File: config.mk
export PLATFORM = asap7
export DESIGN_NAME = des_perm_pipe
export DESIGN_NICKNAME = d
export VERILOG_FILES = /design/src/rtl/des_perm_pkg.sv /design/src/rtl/des_perm_stage.sv /design/src/rtl/des_perm_pipe.sv
export SDC_FILE = /design/constraint.sdc
export NUM_CORES = 1
export LEC_CHECK = 0
export BUFFER_PORTS_ARGS = -buffer_cell BUFx2_ASAP7_75t_R
export CELL_PAD_IN_SITES_DETAIL_PLACEMENT = 1
export CELL_PAD_IN_SITES_GLOBAL_PLACEMENT = 1
export CORE_UTILIZATION = 33
export CORNER = BC
export CTS_CLUSTER_SIZE = 25
export DETAILED_ROUTE_END_ITERATION = 6
export HOLD_SLACK_MARGIN = 12.0
export PLACE_DENSITY_LB_ADDON = 0.25
export SLEW_MARGIN = 20
export SYNTH_ARGS = -nofsm -noshare
export SYNTH_HDL_FRONTEND = slang
export SYNTH_SLANG_ARGS = --single-unit
File: constraint.sdc
# times in ps, capacitances in fF
create_clock -name clk -period 200 [get_ports clk]
set_input_delay 10 -clock clk [delete_from_list [all_inputs] [get_ports clk]]
set_output_delay 10 -clock clk [all_outputs]
set_load 2 [all_outputs]
File: src/rtl/des_perm_pkg.sv
// des_perm_pkg: shared definitions for the DES permutation pipeline.
//   mode_e       - per-beat operation select (FP, IP, bypass)
//   FP_COL_SRC   - FP index table (source bit per column of row 0)
//   fp_src       - source bit index feeding a given FP output bit
//   fp_perm      - DES final permutation of one 64-bit block
//   ip_perm      - DES initial permutation, built as the inverse of fp_perm
//   perm_lane    - applies the selected mode to one 64-bit block
package des_perm_pkg;

    typedef enum logic [1:0] {
        MODE_FP      = 2'b00,
        MODE_IP      = 2'b01,
        MODE_BYP     = 2'b10,
        MODE_BYP_ALT = 2'b11
    } mode_e;

    // Row r of the FP output (bits 63-8r down to 56-8r, MSB first) takes
    // source bits FP_COL_SRC[j] - r for columns j = 0..7.
    localparam logic [5:0] FP_COL_SRC [8] = '{
        6'd39, 6'd7, 6'd47, 6'd15, 6'd55, 6'd23, 6'd63, 6'd31
    };

    function automatic logic [5:0] fp_src(input int o);
        int r;
        int j;
        r = (63 - o) / 8;
        j = (63 - o) % 8;
        return FP_COL_SRC[j] - 6'(r);
    endfunction

    function automatic logic [63:0] fp_perm(input logic [63:0] x);
        logic [63:0] y;
        y = '0;
        for (int o = 0; o < 64; o++) begin
            y[o] = x[fp_src(o)];
        end
        return y;
    endfunction

    // Scattering through the same table inverts FP exactly.
    function automatic logic [63:0] ip_perm(input logic [63:0] x);
        logic [63:0] y;
        y = '0;
        for (int o = 0; o < 64; o++) begin
            y[fp_src(o)] = x[o];
        end
        return y;
    endfunction

    function automatic logic [63:0] perm_lane(input mode_e m, input logic [63:0] x);
        logic [63:0] y;
        case (m)
            MODE_FP: y = fp_perm(x);
            MODE_IP: y = ip_perm(x);
            default: y = x;
        endcase
        return y;
    endfunction

endpackage

File: src/rtl/des_perm_stage.sv
// des_perm_stage: one elastic register slot (data + tag + valid).
//   clk, rst           clock, synchronous active-high reset
//   i_valid / o_ready  upstream handshake (o_ready: slot can load this cycle)
//   i_data, i_tag      upstream payload
//   o_valid / i_ready  downstream handshake
//   o_data, o_tag      registered payload, held while o_valid && !i_ready
// Handshake: a transfer happens on a rising edge where valid && ready;
// valid never drops and payload never changes until that transfer.
module des_perm_stage
    import des_perm_pkg::*;
#(
    parameter int W     = 64,
    parameter int TAG_W = 4
) (
    input  logic             clk,
    input  logic             rst,
    input  logic             i_valid,
    output logic             o_ready,
    input  logic [W-1:0]     i_data,
    input  logic [TAG_W-1:0] i_tag,
    output logic             o_valid,
    input  logic             i_ready,
    output logic [W-1:0]     o_data,
    output logic [TAG_W-1:0] o_tag
);

    logic             r_valid;
    logic [W-1:0]     r_data;
    logic [TAG_W-1:0] r_tag;
    logic             w_load;

    // Load when empty or when the current occupant leaves this cycle.
    assign w_load  = !r_valid || i_ready;
    assign o_ready = w_load;

    always_ff @(posedge clk) begin
        if (rst) begin
            r_valid <= 1'b0;
            r_data  <= '0;
            r_tag   <= '0;
        end else if (w_load) begin
            r_valid <= i_valid;
            // Payload only moves with a real beat; bubbles leave it alone.
            if (i_valid) begin
                r_data <= i_data;
                r_tag  <= i_tag;
            end
        end
    end

    assign o_valid = r_valid;
    assign o_data  = r_data;
    assign o_tag   = r_tag;

endmodule

File: src/rtl/des_perm_pipe.sv
// des_perm_pipe: LANES-wide DES IP/FP/bypass permutation followed by a
// STAGES-deep elastic register chain, with a saturating block counter.
//   clk, rst              clock, synchronous active-high reset
//   in_valid/in_ready     input handshake; in_ready is 0 while rst is high
//   in_mode               00 FP, 01 IP, 10/11 bypass (applies to all lanes)
//   in_data, in_tag       lane k at bits [64k+63:64k]; tag rides along unchanged
//   out_valid/out_ready   output handshake
//   out_data, out_tag     permuted lanes and their tag
//   blk_count             64-bit blocks delivered, saturating at all ones
// Handshake: accept on in_valid && in_ready, deliver on out_valid && out_ready,
// both at the rising edge; out_* are held while out_valid && !out_ready.
module des_perm_pipe
    import des_perm_pkg::*;
#(
    parameter int LANES  = 1,
    parameter int STAGES = 2,
    parameter int TAG_W  = 4
) (
    input  logic                  clk,
    input  logic                  rst,
    input  logic                  in_valid,
    output logic                  in_ready,
    input  logic [1:0]            in_mode,
    input  logic [64*LANES-1:0]   in_data,
    input  logic [TAG_W-1:0]      in_tag,
    output logic                  out_valid,
    input  logic                  out_ready,
    output logic [64*LANES-1:0]   out_data,
    output logic [TAG_W-1:0]      out_tag,
    output logic [31:0]           blk_count
);

    localparam int W = 64 * LANES;

    mode_e            w_mode;
    logic [W-1:0]     w_perm;
    logic [STAGES:0]  w_valid;
    logic [STAGES:0]  w_ready;
    logic [W-1:0]     w_data [STAGES+1];
    logic [TAG_W-1:0] w_tag  [STAGES+1];
    logic [32:0]      w_blk_sum;
    logic [31:0]      r_blk_count;

    assign w_mode = mode_e'(in_mode);

    // Permutation sits in front of the first register; later stages just carry.
    for (genvar k = 0; k < LANES; k++) begin : g_lane
        assign w_perm[64*k +: 64] = perm_lane(w_mode, in_data[64*k +: 64]);
    end

    assign w_valid[0] = in_valid;
    assign w_data[0]  = w_perm;
    assign w_tag[0]   = in_tag;

    for (genvar s = 0; s < STAGES; s++) begin : g_stage
        des_perm_stage #(
            .W     (W),
            .TAG_W (TAG_W)
        ) u_stage (
            .clk     (clk),
            .rst     (rst),
            .i_valid (w_valid[s]),
            .o_ready (w_ready[s]),
            .i_data  (w_data[s]),
            .i_tag   (w_tag[s]),
            .o_valid (w_valid[s+1]),
            .i_ready (w_ready[s+1]),
            .o_data  (w_data[s+1]),
            .o_tag   (w_tag[s+1])
        );
    end

    assign w_ready[STAGES] = out_ready;
    assign in_ready        = w_ready[0] && !rst;
    assign out_valid       = w_valid[STAGES];
    assign out_data        = w_data[STAGES];
    assign out_tag         = w_tag[STAGES];

    // One extra bit catches the carry out, which selects saturation.
    assign w_blk_sum = {1'b0, r_blk_count} + 33'(LANES);

    always_ff @(posedge clk) begin
        if (rst) begin
            r_blk_count <= '0;
        end else if (out_valid && out_ready) begin
            r_blk_count <= w_blk_sum[32] ? 32'hFFFF_FFFF : w_blk_sum[31:0];
        end
    end

    assign blk_count = r_blk_count;

endmodule

# Word level (Yosys, flattened, before mapping)
# Index checks and enable logic that the tools add are counted.
totals:
  word_cells: 21
  inputBits: 74
  register_bits: 170
op_classes:
  addsub: 1
  n_reduce_logical: 10
  muxes: 2
  eq_ne: 1
ops:
  columns: ["op", "count"]
  rows:
  - ["one-hot mux 64 bit (2 select lines)", 1]
  - ["adder 32 x 1 -> 33 bit, second input constant", 1]
  - ["2-to-1 mux 32 bit", 1]
  - ["AND reduction 2 bit", 2]
  - ["zero test 1 bit", 3]
  - ["equality test 2 x 1 -> 1 bit, second input constant", 1]
  - ["logical AND 1 bit", 2]
  - ["zero test 2 bit", 1]
  - ["logical OR 1 bit", 2]

# Longest topological paths before layout
# Gate-level depths: netlist of run 1.
logic_depth:
  ltp_word: 4
  mapped_depth: 7

# Modules after synthesis
# From an unflattened synthesis of run 1, not the netlist that was laid out.
hier_totals:
  hier_cells: 1075
  area_unflattened_um2: 128.712
by_module_without_submodules:
  columns: ["mod", "seq_area_each_um2", "n_inst", "area_per_inst_um2", "cells_per_inst"]
  rows:
  - ["des_perm_stage", 20.120, 2, 39.118, 302]
  - ["des_perm_pipe", 9.331, 1, 50.476, 471]

# Worst setup path after synthesis of run 1
# OpenSTA, ideal clock, no wires.
synth_timing:
  path_kind: "register to register"
  startpoint: "reg r_blk_count[2], in the netlist blk_count[2]"
  endpoint: "reg r_blk_count[10], in the netlist blk_count[10]"
  t_arrival_ps: 209.2
  path_buffers: 2
  setup_ps: 13.9
  required_ps: 186.1
  path_stages_with_launch: 8
  slack_ps: -23.1
  path_cell_list: "DFFHQNx1 -> OR4x1 -> OR4x1 -> OR3x1 -> OR3x1 -> BUFx6f -> BUFx12f -> AOI21x1"
synth_between:
  elab_chain_len: 2
synth_rtl:
  columns: ["element", "line", "rtl"]
  rows:
  - ["from (decl)", "des_perm_pipe.sv:42", "logic [31:0] r_blk_count;"]
  - ["from (signal assigned)", "des_perm_pipe.sv:86", "r_blk_count <= w_blk_sum[32] ? 32'hFFFF_FFFF : w_blk_sum[31:0];"]
  - ["adder 32 x 1 -> 33 bit", "des_perm_pipe.sv:80", "assign w_blk_sum = {1'b0, r_blk_count} + 33'(LANES);"]
  - ["2-to-1 mux 32 bit", "des_perm_pipe.sv:86", null]
# No other way between the ends.
# A chain may end at the register's enable or synchronous reset.

# Worst setup path in the final report of run 1
layout_timing:
  startpoint: "reg r_blk_count[0], in the netlist blk_count[0]"
  endpoint: "reg r_blk_count[6], in the netlist blk_count[6]"
# The elaborated chain is that of the path after synthesis.

==> flow_summary.json, run 1 <==
{
  "status": "finished, violations left",
  "violations": "setup timing",
  "synth_area_um2": 125.9,
  "slew_violations": 0,
  "reg2reg_from": "blk_count[0]",
  "ios": 176,
  "grt_overflow": 0,
  "gr-usage-all-layers_pct": 9.206,
  "wl_m3_mm": 1.774,
  "power.density_mw_per_mm2": 20420,
  "final_cell_area_um2": 173.0,
  "arrival_ps": 255,
  "drtPass1Iterations": 4,
  "h-tree-depth": 4,
  "synth_common_cells": "170 x DFFHQNx1, 138 x OA211x2, 137 x NAND2x1, 126 x INVx1, 74 x BUFx2",
  "n_antenna_cell": 0,
  "cts_tree": "done",
  "cp-start-kind": "flop",
  "synth.most_common_cell": "DFFHQNx1",
  "initial_core_util_pct": 33.21,
  "crit_fanout": 8,
  "ff2ff_setup_slack_ps": -6,
  "portBuffers": 175,
  "syn_to_final_growth_pct": 37.44,
  "ant_nets": 0,
  "setup_ws_ps": -6.227,
  "core_area_um2": 379.0,
  "r2r-end": "blk_count[6]",
  "slowest_stage": "DFFHQNx1",
  "post_dp_cell_area_um2": 144.5,
  "clkTransAtPathRegs_ps": 14,
  "path_cells": "OR4x1, OR4x2, OR3x1, OR3x2, BUFx6f, AOI21x1",
  "rsz0062_at_grt": "true",
  "synthArstFlopShare_pct": 0,
  "slew_headroom_pct": 47.37,
  "wl_m2_mm": 1.391,
  "cts_buffers": 17,
  "drive_above_1_share_pct": 57.69,
  "final_nets": 1525,
  "dp.cells": 1294,
  "slowest_delay_ps": 39,
  "fin_skew_ps": 4.463,
  "yosysTopAreaCell": "DFFHQNx1",
  "clk_path_buf_depth": 2,
  "fmax_ghz": 4.849,
  "dieArea_um2": 463.5,
  "synthTopCellsByArea": "DFFHQNx1 39%, OA211x2 13%, NAND2x1 9.5%",
  "clk_latency_ps": 65,
  "worstMarginPinSlew_ps": 168.4,
  "ys_seq_area_share_pct": 39.38,
  "viasPerCell": 6.515,
  "first_iter_violations": 199,
  "final.min_clock_period_ps": 206.2,
  "crit_required_ps": 248,
  "cap_violations": 0,
  "m4WireLength_um": 212,
  "fillers": 2589,
  "rows": 72,
  "path_class": "reg2reg",
  "wl_mm": 3.516,
  "worst_hold_slack_ps": 15.71,
  "synth_cell_types": 22,
  "hold_start": "in_data[1]",
  "final_cells": 1607,
  "grt_pass1_vias": 10440,
  "dp_slack_ps": -3.967,
  "grt_max_degree": 68,
  "min_to": "g_stage[0].u_stage.o_data[1]",
  "cp-end-kind": "flop",
  "wl_per_cell_um": 2.188,
  "syn-instance-count": 983,
  "total_power_mw": 3.533,
  "synth_seq_cells": 170,
  "synth_top_area_share_pct": 39.38,
  "die_w_um": 21.53,
  "reg2regPathDepth": 6,
  "ir_worst_vdd_mv": 8.521,
  "vias": 10470,
  "gp_congestion": 0.5407,
  "syn_area_per_cell_um2": 0.1280,
  "p_leak_nw": 115.2,
  "ys.flop_type": "DFFHQNx1",
  "yosys_warnings": 1,
  "syn_nets": 1057,
  "grt_pass1_wl_mm": 5.388,
  "setup_viol_count_final": 27,
  "post-route-period-util_pct": 103.1,
  "root_buffer": "BUFx4",
  "drc": 0,
  "hold_depth": 7,
  "cts_sinks": 170,
  "hold_path.class": "in2reg",
  "hold_viol_final": 0,
  "hpwl_mm": 2.351,
  "dieHeight_um": 21.53
}
## critical path, delay by kind of cell (launching register included)
kind / cells / cell delay (ps)
compound gates: 1 / 9
buf+inv: 1 / 20
flops: 1 / 39
simple gates: 4 / 121
## power by group
group / total (mW) / internal [mW] / switching [mW]
Combinational: 0.661 / 0.361 / 0.300
Clock: 1.45 / 0.906 / 0.545
Sequential: 1.42 / 1.38 / 0.0447
Total: 3.53 / 2.64 / 0.889
## per-layer routing
layer  vias up  share of wire (%)  track usage (%)
M7           -                  0                0
M6           0                  0                0
M5           2                3.9            2.498
M4         134                6.0            2.975
M3         374                 50            19.53
M2        5708                 40            19.66
M1        4252                  -                -
## worst max-delay path by stage
stage | end | start | slack [ps]
final | blk_count[6] | blk_count[0] | -6
after global routing | blk_count[5] | blk_count[0] | -11
after floorplan | blk_count[18] | blk_count[0] | -20
after CTS | blk_count[11] | blk_count[2] | -5
after detailed placement | blk_count[23] | blk_count[3] | -4
after global placement | blk_count[23] | blk_count[3] | -3
## layout by cell type, fill, tap and decap left out, types with 7 or more instances in the layout
cell type / netlist / layout
BUFx6f: 1 / 18
AND2x2: 44 / 42
OR5x1: 9 / 9
BUFx2: 74 / 440
INVx1: 126 / 125
OA21x2: 45 / 45
OA211x2: 138 / 138
BUFx10: 0 / 16
XNOR2x2: 24 / 24
OR2x2: 27 / 27
OR3x1: 20 / 17
BUFx24: 0 / 7
NOR2x1: 30 / 29
AO21x1: 42 / 42
OR4x1: 19 / 18
DFFHQNx1: 170 / 169
AOI211x1: 39 / 39
BUFx3: 1 / 64
NAND2x1: 137 / 136
AOI21x1: 28 / 28
## sequential cells by signal, indices dropped and copies added (netlist names)
signal	flops
g_stage.u_stage.o_tag	8
blk_count	32
g_stage.u_stage.o_valid	2
g_stage.u_stage.o_data	128
## metrics by stage
stage	utilization, %	TNS [ps]
floorplan	-	-428.9
CTS	45.23	-46.28
global route	45.65	-241.8
global placement	38.12	-2.976
detailed placement	38.12	-15.82
finish	45.65	-118.7
## cells by family after synthesis
logic type / share of synthesized area (%)
buf+inv: 9.267
xor+xnor: 3.058
simple gates: 20.64
compound gates: 27.65
flops: 39.38
## repair_timing
item | in CTS | in global routing
resized for setup | 6 | 13
pin swaps | 11 | 19
endpoints found under the hold margin | 123 | 0
gates cloned | 0 | 2
setup endpoints to repair | 46 | 58
setup buffers | 4 | 9
hold buffers | 267 | 0
## area by class of cell
| class | count | area (um2) | share of cell area (%) |
|---|---|---|---|
| clock inverter | 6 | 0.8165 | 0.4720 |
| tap | 144 | 4.199 | 2.427 |
| clock buffer | 25 | 6.138 | 3.548 |
| sequential | 170 | 49.59 | 28.66 |
| timing repair buffer | 527 | 41.80 | 24.16 |
| inverter | 126 | 5.526 | 3.194 |
| multi-input combinational | 609 | 64.92 | 37.53 |
No activity file was read; power rests on OpenSTA's default activity.
==> run 2, diff against run 1 <==
--- a/config.mk
+++ b/config.mk
@@ -13,7 +13,7 @@
 export CTS_CLUSTER_SIZE = 25
 export DETAILED_ROUTE_END_ITERATION = 6
 export HOLD_SLACK_MARGIN = 12.0
-export PLACE_DENSITY_LB_ADDON = 0.25
+export PLACE_DENSITY_LB_ADDON = 0.1
 export SLEW_MARGIN = 20
 export SYNTH_ARGS = -nofsm -noshare
 export SYNTH_HDL_FRONTEND = slang
==> run 2 against run 1 <==
Against the previous run:
- the flow still finishes with violations (setup timing)
- via count rose by 0.73%
- count of clock-buffer cells in the layout decreased by 1
- sequential share of layout area increased by 0.20 points
- sequential power barely moved
- core utilization down 0.33 points
- clock power decreased by 14%
- maximum frequency down 1.7%
- critical path depth unchanged
- hold slack got worse by 1.7 ps
- non-clock buffer count up 1
- global-route usage increased by 0.14 points
- first-iteration DRC count is 29% lower
==> flow_summary.json, run 2 (same netlist as run 1, synthesis figures left out) <==
{
  "syn_to_final_growth_pct": 36.45,
  "fmax_ghz": 4.769,
  "grt_max_degree": 67,
  "pwr-share-comb_pct": 20.0,
  "final_util_pct": 45.32,
  "crit_family": "simple AND/OR/NAND/NOR gates",
  "slew_headroom_pct": 49.80,
  "dieHeight_um": 21.53,
  "clk_path_buf_depth": 2,
  "wl_per_cell_um": 2.204,
  "clk_latency_ps": 65,
  "clkTransAtPathRegs_ps": 16,
  "power_frac_clock_pct": 37.4,
  "die_w_um": 21.53,
  "hold_viol_final": 0,
  "drive_above_1_share_pct": 57.88,
  "violations": "setup timing",
  "vias": 10550,
  "hold_path.class": "in2reg",
  "cts_sinks": 170,
  "ir_worst_vdd_mv": 8.078,
  "post-route-period-util_pct": 104.8,
  "portBuffers": 175,
  "final_cells": 1609,
  "cts_buffers": 17,
  "initial_core_util_pct": 33.21,
  "p_leak_nw": 112.5,
  "gp_congestion": 0.5531,
  "grt_pass1_vias": 10300,
  "root_buffer": "BUFx4",
  "core_area_um2": 379.0,
  "dp.cells": 1298,
  "p_sw_mw": 0.8893,
  "drtPass1Iterations": 4,
  "layout_commonest_cell": "BUFx2",
  "wl_mm": 3.547,
  "drc": 0,
  "path_cells": "OR4x1, OR4x2, OR3x1, OR3x2, BUFx6f, AOI21x1",
  "slowest_delay_ps": 39,
  "grt_pass1_wl_mm": 5.423,
  "cp-end-kind": "flop",
  "slowest_stage": "DFFHQNx1",
  "viasPerCell": 6.554,
  "crit_start": "blk_count[0]",
  "hold_start": "in_data[28]",
  "cap_violations": 0,
  "power.density_mw_per_mm2": 19390,
  "n_antenna_cell": 0,
  "final.min_clock_period_ps": 209.7,
  "swShare_pct": 26.71,
  "rows": 72,
  "arrival_ps": 258,
  "crit_required_ps": 248,
  "ios": 176,
  "p_seq_share_pct": 42.6,
  "grt_overflow": 0,
  "status": "finished, violations left",
  "cts_tree": "done",
  "dieArea_um2": 463.5,
  "first_iter_violations": 141,
  "crit_fanout": 11,
  "setup_ws_ps": -9.693,
  "slew_violations": 0,
  "intPower_mw": 2.440,
  "reg2reg_from": "blk_count[0]",
  "worstMarginPinSlew_ps": 160.6,
  "final_cell_mix": "453 x BUFx2, 170 x DFFHQNx1, 138 x OA211x2",
  "h-tree-depth": 4,
  "fin_skew_ps": 4.737,
  "gr-usage-all-layers_pct": 9.343,
  "rsz0062_at_grt": "true",
  "final_nets": 1526,
  "crit_buf_inv": 1,
  "setup_viol_count_final": 26,
  "ant_nets": 0,
  "cp-start-kind": "flop",
  "largest_register_ffs": 128,
  "hpwl_mm": 2.403,
  "path_class": "reg2reg"
}
run 2: changes by cell type in the layout (fill, tap and decap cells not counted), sizes merged:
cell     delta
CKINVDC     +1
INV         +1
run 2: cell type report:
cell class	instances	area [um2]
Clock buffer	24	4.811
Clock inverter	8	1.239
Fill cell	2633	207.2
Inverter	126	5.526
Multi-Input combinational cell	609	65.00
Sequential cell	170	49.57
Tap cell	144	4.199
Timing Repair Buffer	528	41.41
run 2: path summary, 6_finish.rpt:
| check | endpoint | slack, ps | depth (start not counted) |
|---|---|---|---|
| min reg2reg | blk_count[31] | 40 | 1 |
| max | blk_count[3] | -10 | 6 |
| min | g_stage[0].u_stage.o_data[32] | 14 | 7 |
| max reg2reg | blk_count[3] | -10 | 6 |
run 2: power groups by stage:
stage | Clock (mW) | Combinational, mW | Sequential (mW)
6_report | 1.24 | 0.666 | 1.42
5_1_grt | 1.30 | 0.702 | 1.42
4_1_cts | 1.26 | 0.659 | 1.42
3_5_place_dp | 0 | 0.530 | 1.46
3_3_place_gp | 0 | 0.529 | 1.46
2_1_floorplan | 0 | 0.385 | 1.46
run 2: through the flow:
stage | hold slack, ps | setup TNS [ps] | power [mW] | area, um2 | setup WS (ps)
final | 14.00 | -189.7 | 3.330 | 171.8 | -9.693
after global routing | 12.15 | -344.9 | 3.428 | 171.8 | -14.46
after CTS | -1.738 | -191.3 | 3.343 | 170.3 | -8.585
after detailed placement | 30.55 | -160.9 | 1.989 | 144.6 | -8.324
after global placement | 29.66 | -86.11 | 1.989 | 144.6 | -5.375
after floorplan | 11.73 | -428.9 | 1.841 | 126.0 | -20.10
run 2: worst reg2reg max path, stage by stage, from the launching register on:
cell      delay (ps)
DFFHQNx1          39
OR4x1             32
OR4x2             36
OR3x1             24
OR3x2             29
BUFx6f            20
AOI21x1           14
run 2: layer usage:
layer  routed length [um]  vias up  part of all wire [%]  global-route usage (%)
M2                   1479     5790                    42                   20.98
M4                    217      129                   6.1                   2.815
M5                    105        6                   3.0                   2.357
M7                      0        -                     0                       0
M1                      -     4255                     -                       -
M3                   1744      366                    49                   19.27
M6                      0        0                     0                       0
run 2: timing repair:
item	4_1_cts	5_1_grt
pin swaps	1	3
cloned	0	2
resized for setup	4	7
setup buffers	1	0
endpoints found under the hold margin	100	7
hold buffers	267	9
setup endpoints to repair	29	44
==> run 3, diff against run 2 <==
==> constraint.sdc (replaced) <==
# times in ps, capacitances in fF
create_clock -name clk -period 225 [get_ports clk]
set_input_delay 11.25 -clock clk [delete_from_list [all_inputs] [get_ports clk]]
set_output_delay 11.25 -clock clk [all_outputs]
set_load 2 [all_outputs]
==> run 3 against run 2 <==
Against the previous run:
- the flow now finishes without violations
- largest cell class unchanged
- cell area shrank 2.4%
- combinational power shrank 14%
- clock skew up 0.42 ps
- critical endpoint is now g_stage[0].u_stage.o_data[50]
==> flow_summary.json, run 3 (same netlist as run 1, synthesis figures left out) <==
{
  "dieArea_um2": 463.5,
  "cap_violations": 0,
  "slew_violations": 0,
  "vias": 10430,
  "final_nets": 1481,
  "syn_to_final_growth_pct": 33.20,
  "cp-start-kind": "flop",
  "root_buffer": "BUFx4",
  "viasPerCell": 6.668,
  "arrival_ps": 272,
  "clk_path_buf_depth": 2,
  "m4WireLength_um": 234,
  "gr-usage-all-layers_pct": 9.311,
  "power.density_mw_per_mm2": 18170,
  "h-tree-depth": 4,
  "r2r-end": "g_stage[0].u_stage.o_data[50]",
  "grt_pass1_wl_mm": 5.412,
  "drive_above_1_share_pct": 56.20,
  "hold_start": "in_data[21]",
  "ant_nets": 0,
  "fmax_ghz": 4.485,
  "hpwl_mm": 2.419,
  "p_leak_nw": 107.1,
  "largest_register_ffs": 128,
  "wl_per_cell_um": 2.246,
  "drtPass1Iterations": 4,
  "ir_worst_vdd_mv": 5.929,
  "cts_tree": "done",
  "wl_m3_mm": 1.683,
  "worstMarginPinSlew_ps": 124.1,
  "rsz0062_at_grt": "false",
  "crit_fanout": 37,
  "fin_skew_ps": 5.158,
  "hold_viol_final": 0,
  "hold_path.class": "in2reg",
  "grt_max_degree": 68,
  "status": "completed",
  "grt_pass1_vias": 10060,
  "n_antenna_cell": 0,
  "path_class": "reg2reg",
  "first_iter_violations": 250,
  "reg2reg_from": "g_stage[1].u_stage.o_valid",
  "cts_sinks": 170,
  "initial_core_util_pct": 33.21,
  "slew_headroom_pct": 61.22,
  "cp-end-kind": "flop",
  "gp_congestion": 0.5600,
  "wl_mm": 3.513,
  "setup_viol_count_final": 0,
  "final_cell_mix": "432 x BUFx2, 169 x DFFHQNx1, 138 x OA211x2",
  "grt_overflow": 0,
  "clkTransAtPathRegs_ps": 15,
  "layout_commonest_cell": "BUFx2",
  "ff2ff_setup_slack_ps": 2,
  "cts_buffers": 17,
  "dp.cells": 1270,
  "total_power_mw": 3.046,
  "crit_required_ps": 274,
  "ios": 176,
  "fillers": 2565,
  "min_to": "g_stage[0].u_stage.o_data[42]",
  "drc": 0,
  "final.min_clock_period_ps": 223.0,
  "final_util_pct": 44.24,
  "dieHeight_um": 21.53,
  "rows": 72,
  "final_cells": 1564,
  "hold_depth": 7,
  "clk_latency_ps": 66,
  "portBuffers": 175,
  "reg2regPathDepth": 6,
  "post-route-period-util_pct": 99.10,
  "wl_m2_mm": 1.481,
  "setup_tns_ps": 0,
  "core_area_um2": 379.0,
  "die_w_um": 21.53
}
[run 3: stage by stage]
step / hold slack, ps / area [um2] / setup slack (ps)
CTS: 12.03 / 166.8 / 3.298
global route: 12.67 / 167.7 / 0.2985
detailed placement: 31.29 / 141.6 / 13.40
global placement: 31.07 / 141.6 / 16.63
floorplan: 12.98 / 125.9 / 1.925
finish: 14.76 / 167.7 / 2.030
[run 3: worst max path at each step]
| stage | startpoint | endpoint | cells past startpoint |
|---|---|---|---|
| after floorplan | blk_count[2] | blk_count[10] | 7 |
| after global placement | blk_count[1] | blk_count[10] | 6 |
| after detailed placement | blk_count[1] | blk_count[10] | 6 |
| after CTS | g_stage[1].u_stage.o_valid | g_stage[0].u_stage.o_data[55] | 6 |
| after global routing | blk_count[1] | blk_count[10] | 6 |
| final | g_stage[1].u_stage.o_valid | g_stage[0].u_stage.o_data[50] | 6 |
[run 3: cell type report]
type                       count  area, um2  area share (%)
clock buffer                  26      5.570           3.322
clock inverter                 6      1.108          0.6609
inverter                     126      5.526           3.296
multi-input combinational    609      64.82           38.66
sequential                   170      49.59           29.58
tap                          144      4.199           2.505
timing repair buffer         483      36.84           21.98
[run 3: timing repair]
item,in CTS,in global routing
setup endpoints to repair,0,38
setup buffers,0,6
hold endpoints to repair,102,2
gates resized for setup,0,4
hold buffers,254,2
[run 3: layer usage]
metal  vias to the layer above  track usage (%)  part of all wire, %
M3                         416            18.70                   48
M4                         133            2.781                  6.7
M6                           0                0                    0
M1                        4165                -                    -
M2                        5715            21.43                   42
M5                           0            2.445                  3.2
M7                           -                0                    0
[run 3: worst max-delay path, stage by stage (launching register included)]
cell      delay, ps
DFFHQNx2         45
OR3x2            33
AND2x4           18
BUFx6f           15
OA211x2          47
BUFx2            15
AOI211x1          9
[run 3: power breakdown]
part / internal, mW / leakage [nW] / switching [mW]
logic: 0.308 / 73.5 / 0.262
registers: 1.22 / 27.6 / 0.0399
clock network: 0.718 / 5.90 / 0.494
total: 2.25 / 107 / 0.797
